File: config.mk
export PLATFORM = ihp-sg13g2
export DESIGN_NAME = alu_clk_gate_ctrl_flat
export DESIGN_NICKNAME = d
export VERILOG_FILES = /design/src/rtl/alu_clk_gate_ctrl_if.sv /design/src/rtl/alu_clk_gate_ctrl.sv /design/src/flat_wrapper.sv
export SDC_FILE = /design/constraint.sdc
export NUM_CORES = 1
export LEC_CHECK = 0
export BUFFER_PORTS_ARGS = -buffer_cell sg13g2_buf_2
export CAP_MARGIN = 25
export CORE_AREA = 20 20 83 86
export DETAILED_ROUTE_END_ITERATION = 6
export DIE_AREA = 0 0 103 106
export GPL_TIMING_DRIVEN = 0
export MAX_ROUTING_LAYER = Metal4
export PLACE_DENSITY_LB_ADDON = 0.12
export SETUP_SLACK_MARGIN = 0.2
export SYNTH_ARGS = -nofsm -noshare
export SYNTH_HDL_FRONTEND = slang
export SYNTH_SLANG_ARGS = --single-unit
File: constraint.sdc
create_clock -name clk -period 1 [get_ports clk]
set_input_delay 0.05 -clock clk [delete_from_list [all_inputs] [get_ports clk]]
set_output_delay 0.05 -clock clk [all_outputs]
set_load 0.05 [all_outputs]
File: src/rtl/alu_clk_gate_ctrl_if.sv
// Request/grant and clock-enable bundle between the ALU clock-gate controller and its requesters.
interface alu_clk_gate_ctrl_if #(
  parameter int unsigned NUM_REQ = 2
);
  logic [NUM_REQ-1:0] req;
  logic               op_done;
  logic               clk_en;
  logic [NUM_REQ-1:0] grant;
  logic               grant_valid;
  logic               gate_busy;

  modport master (
    output req,
    output op_done,
    input  clk_en,
    input  grant,
    input  grant_valid,
    input  gate_busy
  );

  modport slave (
    input  req,
    input  op_done,
    output clk_en,
    output grant,
    output grant_valid,
    output gate_busy
  );
endinterface

File: src/rtl/alu_clk_gate_ctrl.sv
// ALU clock-gate controller: wakes the gated ALU clock on demand, grants requesters
// round-robin and gates the clock off after a run of idle cycles.
module alu_clk_gate_ctrl #(
  parameter int unsigned NUM_REQ     = 2,
  parameter int unsigned WAKE_CYCLES = 2,
  parameter int unsigned IDLE_CYCLES = 4,
  parameter int unsigned CNT_W       = 4
) (
  input  logic                 clk,
  input  logic                 rst,
  alu_clk_gate_ctrl_if.slave   bus_if
);

  localparam int unsigned IDX_W = (NUM_REQ > 1) ? $clog2(NUM_REQ) : 1;

  typedef enum logic [1:0] {
    ST_OFF  = 2'd0,
    ST_WAKE = 2'd1,
    ST_RUN  = 2'd2,
    ST_IDLE = 2'd3
  } state_t;

  state_t             state_q;
  logic               clk_en_q;
  logic [NUM_REQ-1:0] grant_q;
  logic               grant_valid_q;
  logic [IDX_W-1:0]   gidx_q;
  logic [IDX_W-1:0]   rr_ptr_q;
  logic [CNT_W-1:0]   wcnt_q;
  logic [CNT_W-1:0]   icnt_q;

  logic               arb_hit;
  logic [IDX_W-1:0]   arb_idx;
  logic [IDX_W-1:0]   arb_next;
  logic [IDX_W-1:0]   cand_idx;
  logic               run_exit;

  // Round-robin pick: scan downward so the candidate closest to rr_ptr_q wins.
  always_comb begin
    arb_hit  = 1'b0;
    arb_idx  = '0;
    cand_idx = '0;
    for (int k = int'(NUM_REQ) - 1; k >= 0; k--) begin
      cand_idx = IDX_W'((int'(rr_ptr_q) + k) % int'(NUM_REQ));
      if (bus_if.req[cand_idx]) begin
        arb_hit = 1'b1;
        arb_idx = cand_idx;
      end
    end
  end

  assign arb_next = (arb_idx == IDX_W'(NUM_REQ - 1)) ? '0 : arb_idx + IDX_W'(1);

  // A done pulse and a dropped request in the same cycle are one exit.
  assign run_exit = bus_if.op_done || !bus_if.req[gidx_q];

  always_ff @(posedge clk or posedge rst) begin
    if (rst) begin
      state_q       <= ST_OFF;
      clk_en_q      <= 1'b0;
      grant_q       <= '0;
      grant_valid_q <= 1'b0;
      gidx_q        <= '0;
      rr_ptr_q      <= '0;
      wcnt_q        <= '0;
      icnt_q        <= '0;
    end else begin
      case (state_q)
        ST_OFF: begin
          if (|bus_if.req) begin
            state_q  <= ST_WAKE;
            clk_en_q <= 1'b1;
            wcnt_q   <= CNT_W'(WAKE_CYCLES - 1);
          end
        end

        ST_WAKE: begin
          if (wcnt_q == '0) begin
            if (arb_hit) begin
              state_q       <= ST_RUN;
              grant_q       <= NUM_REQ'(1) << arb_idx;
              grant_valid_q <= 1'b1;
              gidx_q        <= arb_idx;
              rr_ptr_q      <= arb_next;
            end else begin
              // Demand vanished during wake-up: fall into the idle countdown.
              state_q <= ST_IDLE;
              icnt_q  <= CNT_W'(IDLE_CYCLES - 1);
            end
          end else begin
            wcnt_q <= wcnt_q - CNT_W'(1);
          end
        end

        ST_RUN: begin
          if (run_exit) begin
            state_q       <= ST_IDLE;
            grant_q       <= '0;
            grant_valid_q <= 1'b0;
            icnt_q        <= CNT_W'(IDLE_CYCLES - 1);
          end
        end

        ST_IDLE: begin
          if (arb_hit) begin
            state_q       <= ST_RUN;
            grant_q       <= NUM_REQ'(1) << arb_idx;
            grant_valid_q <= 1'b1;
            gidx_q        <= arb_idx;
            rr_ptr_q      <= arb_next;
          end else if (icnt_q == '0) begin
            state_q  <= ST_OFF;
            clk_en_q <= 1'b0;
          end else begin
            icnt_q <= icnt_q - CNT_W'(1);
          end
        end

        default: begin
          state_q       <= ST_OFF;
          clk_en_q      <= 1'b0;
          grant_q       <= '0;
          grant_valid_q <= 1'b0;
        end
      endcase
    end
  end

  assign bus_if.clk_en      = clk_en_q;
  assign bus_if.grant       = grant_q;
  assign bus_if.grant_valid = grant_valid_q;
  assign bus_if.gate_busy   = (state_q != ST_OFF);

endmodule

File: src/flat_wrapper.sv
// flat-port wrapper written by rule: the top's interface ports become plain ports
module alu_clk_gate_ctrl_flat 
#(
  parameter int unsigned NUM_REQ     = 2,
  parameter int unsigned WAKE_CYCLES = 2,
  parameter int unsigned IDLE_CYCLES = 4,
  parameter int unsigned CNT_W       = 4
)
  (clk, rst, bus_if_req, bus_if_op_done, bus_if_clk_en, bus_if_grant, bus_if_grant_valid, bus_if_gate_busy);
  alu_clk_gate_ctrl_if #(.NUM_REQ(NUM_REQ)) bus_if_i ();
  input  logic clk;
  input  logic rst;
  input wire logic [$bits(bus_if_i.req)-1:0] bus_if_req;
  input wire logic [$bits(bus_if_i.op_done)-1:0] bus_if_op_done;
  output wire logic [$bits(bus_if_i.clk_en)-1:0] bus_if_clk_en;
  output wire logic [$bits(bus_if_i.grant)-1:0] bus_if_grant;
  output wire logic [$bits(bus_if_i.grant_valid)-1:0] bus_if_grant_valid;
  output wire logic [$bits(bus_if_i.gate_busy)-1:0] bus_if_gate_busy;
  assign bus_if_i.req = bus_if_req;
  assign bus_if_i.op_done = bus_if_op_done;
  assign bus_if_clk_en = bus_if_i.clk_en;
  assign bus_if_grant = bus_if_i.grant;
  assign bus_if_grant_valid = bus_if_i.grant_valid;
  assign bus_if_gate_busy = bus_if_i.gate_busy;
  alu_clk_gate_ctrl #(.NUM_REQ(NUM_REQ), .WAKE_CYCLES(WAKE_CYCLES), .IDLE_CYCLES(IDLE_CYCLES), .CNT_W(CNT_W)) u_core (.clk(clk), .rst(rst), .bus_if(bus_if_i));
endmodule
==> results of run 1 <==
-- worst reg2reg max path: stages, from the launching register on --
cell and delay [ps]:
dfrbpq_2 200, nor4_2 180, or2_1 130, buf_8 80, or3_1 90, mux2_1 160
-- where the power goes --
group | switching, mW | total [mW] | internal [mW]
Sequential | 0.137 | 1.36 | 1.22
Clock | 0.155 | 0.287 | 0.132
Combinational | 0.720 | 1.48 | 0.756
Total | 1.01 | 3.12 | 2.11
-- final timing paths --
check,from,to,slack [ps],cells after the start
worst min-delay path,rst,u_core.wcnt_q[2],80,2
min in group clk,bus_if_req[1],u_core.bus_if.grant[1],140,4
max in group asynchronous,rst,u_core.wcnt_q[0],320,4
worst min register to register,u_core.wcnt_q[3],u_core.wcnt_q[3],300,1
worst max register to register,u_core.wcnt_q[2],u_core.wcnt_q[2],40,5
worst max-delay path,u_core.wcnt_q[2],u_core.wcnt_q[2],40,5
-- through the flow --
| stage | hold slack, ps | TNS [ps] | area (sq um) | power [mW] | setup slack [ps] |
|---|---|---|---|---|---|
| 2_1_floorplan | 219 | 0 | 1660 | 2.15 | 113 |
| 3_3_place_gp | 281 | 0 | 1740 | 2.36 | 30.4 |
| 3_5_place_dp | 275 | -397 | 1770 | 2.40 | -107 |
| 4_1_cts | 78.5 | 0 | 2080 | 3.02 | 62.8 |
| 5_1_grt | 62.1 | -20.4 | 2150 | 3.31 | -12.2 |
| 6_report | 84.3 | 0 | 2150 | 3.12 | 41.9 |
-- final cells by class --
type                       count  area [sq um]
fill                         223          1620
sequential                    16           793
multi-input combinational     72           777
timing repair buffer          38           376
inverter                      13          72.6
clock buffer                   8          67.1
buffer                         4          65.3
-- routing by layer --
layer / GRT usage (%) / wire (microns) / vias up
Metal1: - / - / 465
Metal2: 11.6 / 1860 / 387
Metal3: 7.31 / 1390 / 13
Metal4: 0 / 61 / 0
Metal5: - / 0 / -
-- cell families (layout without fill, tap and decap cells) --
logic type	after synthesis	count (layout)	synth area share, %
flip-flops	16	16	48.3
AO/OA/AOI/OAI	26	26	16.4
buffers and inverters	17	63	7.37
multiplexers	2	2	2.23
AND/OR/NAND/NOR	44	44	25.7
-- synthesized netlist by cell type (2+ instances only) --
cell | instances | share of area (%)
dfrbpq_1 | 16 | 48
inv_1 | 13 | 4.4
o21ai_1 | 11 | 6.1
nor3_1 | 9 | 5.0
nor2_1 | 8 | 3.6
a21oi_1 | 7 | 3.9
a21o_1 | 5 | 3.9
nand3_1 | 5 | 2.8
and2_1 | 3 | 1.7
nand2_1 | 3 | 1.3
or2_1 | 3 | 1.7
a221oi_1 | 2 | 1.8
and3_1 | 2 | 1.6
buf_2 | 2 | 1.1
mux2_1 | 2 | 2.2
nand2b_1 | 2 | 1.1
nor2b_1 | 2 | 1.1
-- registers in the layout, indices dropped and copies added (netlist names) --
signal,flops
u_core.icnt_q,4
u_core.wcnt_q,4
u_core.bus_if.grant,2
u_core.state_q,2
u_core.bus_if.clk_en,1
u_core.bus_if.grant_valid,1
u_core.gidx_q,1
u_core.rr_ptr_q,1
-- what timing repair did --
item,CTS,global route
setup endpoints to repair,17,16
gates cloned,0,0
pin swaps,20,8
setup buffers,18,7
resized for setup,18,3
==> impl_metrics.py, run 1 <==
metrics = {
    "final_layout": {
        "fin_cells": 151,
        "mostFrequentLayoutCells": "28 x buf_1, 15 x buf_2, 12 x inv_1",
        "nets": 155,
        "drive_above_1_share_pct": 27.8,
        "final_common_cell": "buf_1",
        "final_util_pct": 57.0,
        "diodes": 0,
        "synthToLayoutAreaGrowth_pct": 32.4,
    },
    "worst_setup_path": {
        "slowest_stage": "dfrbpq_2",
        "path_delay_family": "simple AND/OR/NAND/NOR gates",
        "path_max_fanout": 6,
        "start_kind": "flip-flop",
        "critPathBufInv": 1,
        "crit_type": "flip-flop to flip-flop",
        "crit_arrival_ps": 1030,
        "required_ps": 1070,
        "cp-end-kind": "flip-flop",
        "max_stage_delay_ps": 200,
        "worstPathCellList": "nor4_2 > or2_1 > buf_8 > or3_1 > mux2_1",
    },
    "die": {
        "die_y_microns": 106,
        "row_count": 16,
        "core_area_sq_um": 3770,
        "tap_cells": 0,
        "die-width_microns": 103,
        "start_util_pct": 43.0,
        "io_pins": 10,
        "design.die.area_sq_um": 10900,
    },
    "global_route": {
        "grt_pass1_wl_microns": 5310,
        "antenna_found_initial": 0,
        "grt_overflow": 0,
        "grt_max_degree": 9,
        "gr-usage-all-layers_pct": 6.42,
        "grt_pass1_vias": 890,
    },
    "cts": {
        "cts_max_level": 2,
        "cts_buffer_depth": 2,
        "cts_root_buf": "buf_2",
        "cts_sinks": 16,
        "cts_tree": "done",
        "clock_latency_ps": 190,
        "cts_hold_buf": 0,
        "clk_pin_slew_ps": 50,
        "cts_buffers": 5,
    },
    "sta": {
        "setup_violations": 0,
        "min_period_over_period_pct": 95.8,
        "final_hold_viol_count": 0,
        "worstMarginPinSlew_ps": 267,
        "drv_slew": 0,
        "drv_fanout": 0,
        "slew_headroom_pct": 89.4,
        "fin_skew_ps": 8.61,
        "rsz0062_at_grt": "true",
        "min_period_ps": 958,
        "clock.fmax_mhz": 1040,
    },
    "worst_hold_path": {
        "hp-class": "input port to async pin",
    },
    "placement": {
        "finalWeightedCongestion": 0.602,
        "hpwl_microns": 2220,
        "dpl.cell_count": 118,
        "io_buffers": 9,
    },
    "detailed_routing": {
        "vias_per_cell": 5.73,
        "ant_nets": 0,
        "wire_per_inst_microns": 22.0,
        "post-route-drc-count": 0,
        "drt_iter0_drc": 31,
        "vias": 865,
        "routed_wl_microns": 3320,
        "drtPass1Iterations": 4,
    },
    "power": {
        "leakage_nw": 112,
        "powerDensity_nw_per_um2": 1450,
        "ir_drop_v": 0.0112,
    },
    "logic_synthesis": {
        "synth_cell_types": 27,
        "ys.flop_type": "dfrbpq_1",
        "seq_area_frac_synth_pct": 48.3,
        "yosys_register_bits": 16,
        "syn-cell-area_sq_um": 1620,
        "avgSynthCellArea_sq_um": 15.5,
        "syn_inst": 105,
        "yosys_warnings": 1,
        "synth_fp_nets": 110,
    },
    "run_status": {
        "status": "finished clean",
    },
    "job": {
        "max_cap_viol_count": 0,
    },
}
No activity file was read; power rests on OpenSTA's default activity.
==> run 2, diff against run 1 <==
==> constraint.sdc (replaced) <==
create_clock -name clk -period 0.8 [get_ports clk]
set_input_delay 0.04 -clock clk [delete_from_list [all_inputs] [get_ports clk]]
set_output_delay 0.04 -clock clk [all_outputs]
set_load 0.05 [all_outputs]
==> impl_metrics.py, run 2 (synthesis gave the netlist of run 1 again) <==
metrics = {
    "cts": {
        "cts_hold_buf": 0,
        "cts_buffers": 5,
        "cts_sinks": 16,
        "clk_pin_slew_ps": 60,
        "cts_buffer_depth": 2,
        "cts_tree": "done",
        "clock_latency_ps": 190,
        "cts_max_level": 2,
        "cts_root_buf": "buf_2",
    },
    "global_route": {
        "antenna_found_initial": 0,
        "grt_pass1_wl_microns": 5320,
        "grt_pass1_vias": 887,
        "gr-usage-all-layers_pct": 6.43,
        "grt_max_degree": 9,
        "grt_overflow": 0,
    },
    "die": {
        "start_util_pct": 43.0,
        "row_count": 16,
        "tap_cells": 0,
        "core_area_sq_um": 3770,
        "io_pins": 10,
        "die-width_microns": 103,
        "design.die.area_sq_um": 10900,
        "die_y_microns": 106,
    },
    "worst_setup_path": {
        "critPathBufInv": 4,
        "worst-r2r-cell-count": 8,
        "reg2reg_slack_ps": -210,
        "slowest_stage": "dfrbpq_2",
        "required_ps": 880,
        "crit_arrival_ps": 1090,
        "start_kind": "flip-flop",
        "max_stage_delay_ps": 210,
        "worstPathCellList": "buf_8 > buf_16 > buf_2 > nor2_2 > buf_1 > a21oi_1 > nand3_1 > a21o_1",
        "path_max_fanout": 4,
        "cp-end-kind": "flip-flop",
        "startpoint": "u_core.state_q[1]",
        "r2r_start": "u_core.state_q[1]",
        "reg2reg_to": "u_core.bus_if.grant[1]",
        "path_delay_family": "buffers and inverters",
        "crit_type": "flip-flop to flip-flop",
    },
    "final_layout": {
        "diodes": 0,
        "n_fill_cell": 199,
        "seqCellArea_sq_um": 800,
        "reg.largest.list": "u_core.icnt_q x4, u_core.wcnt_q x4",
        "multi_input_area_sq_um": 786,
        "final_util_pct": 60.9,
        "final_common_cell": "buf_1",
        "synthToLayoutAreaGrowth_pct": 41.5,
        "mostFrequentLayoutCells": "23 x buf_1, 17 x buf_2, 11 x inv_1, 11 x o21ai_1, 9 x dfrbpq_2",
        "nets": 158,
        "drive_above_1_share_pct": 37.3,
    },
    "detailed_routing": {
        "wire_per_inst_microns": 21.8,
        "drt_iter0_drc": 130,
        "drtPass1Iterations": 4,
        "routed_wl_microns": 3330,
        "ant_nets": 0,
        "vias": 901,
        "post-route-drc-count": 0,
        "vias_per_cell": 5.89,
    },
    "power": {
        "ir_drop_v": 0.0232,
        "switching_share_pct": 31.4,
        "power.total_mw": 4.20,
        "pwr-share-clk_pct": 8.1,
        "power.switching_mw": 1.32,
        "powerDensity_nw_per_um2": 1830,
        "p_comb_share_pct": 51.1,
        "seq_power_share_pct": 40.8,
        "leakage_nw": 110,
        "p_int_mw": 2.88,
    },
    "sta": {
        "final_hold_viol_count": 0,
        "setup_violations": 16,
        "fin_skew_ps": 7.53,
        "clock.fmax_mhz": 989,
        "min_period_over_period_pct": 126,
        "holdWs_ps": 70.8,
        "worstMarginPinSlew_ps": 232,
        "drv_slew": 0,
        "min_period_ps": 1010,
        "slew_headroom_pct": 90.8,
        "layout_setup_ws_ps": -211,
        "drv_fanout": 0,
        "rsz0062_at_grt": "true",
    },
    "run_status": {
        "status": "finished with violations",
        "violations": "negative setup slack",
    },
    "worst_hold_path": {
        "hp-class": "input port to async pin",
    },
    "placement": {
        "hpwl_microns": 2190,
        "io_buffers": 9,
        "finalWeightedCongestion": 0.590,
    },
    "job": {
        "max_cap_viol_count": 0,
    },
}
## run 2: timing repair
item / CTS / global route
endpoints found under the setup margin: 26 / 21
setup buffers: 22 / 6
endpoints found under the hold margin: 0 / 0
resized for setup: 27 / 14
gates cloned: 0 / 0
pin swaps: 21 / 16
## run 2: worst max-delay path by stage
stage / end / cells past startpoint / slack (ps)
6_report: u_core.bus_if.grant[1] / 8 / -210
5_1_grt: u_core.bus_if.grant[1] / 8 / -280
4_1_cts: u_core.wcnt_q[2] / 5 / -150
3_5_place_dp: u_core.bus_if.grant[0] / 5 / -300
3_3_place_gp: u_core.bus_if.grant[0] / 4 / -190
2_1_floorplan: u_core.wcnt_q[2] / 5 / -90
## run 2: final cells by class
cell class              count  area share [%]
plain buffers               4            3.48
multi-input cells          72            34.2
inverters                  13            3.55
repair buffers             41            21.3
flip-flops and latches     16            34.8
clock buffers               7            2.61
## run 2: stage by stage
stage	TNS, ps	std cells	setup slack (ps)	cell area, sq um
floorplan	-353	105	-87.0	1690
CTS	-1550	147	-155	2150
detailed placement	-2700	118	-301	1800
global route	-3240	153	-278	2300
global placement	-1430	114	-189	1770
finish	-2130	153	-211	2300
## run 2: power groups by stage
stage / clock network [mW] / logic (mW) / registers [mW]
floorplan: 0 / 0.941 / 1.80
global placement: 0 / 1.28 / 1.73
detailed placement: 0 / 1.33 / 1.73
CTS: 0.354 / 1.84 / 1.70
global route: 0.395 / 2.30 / 1.74
finish: 0.339 / 2.14 / 1.71
## run 2: layer usage
metal   vias up  wire, microns  track usage, %
Metal4        0            196               0
Metal1      469              -               -
Metal2      393           1800            12.5
Metal3       39           1340            6.71
Metal5        -              0               -
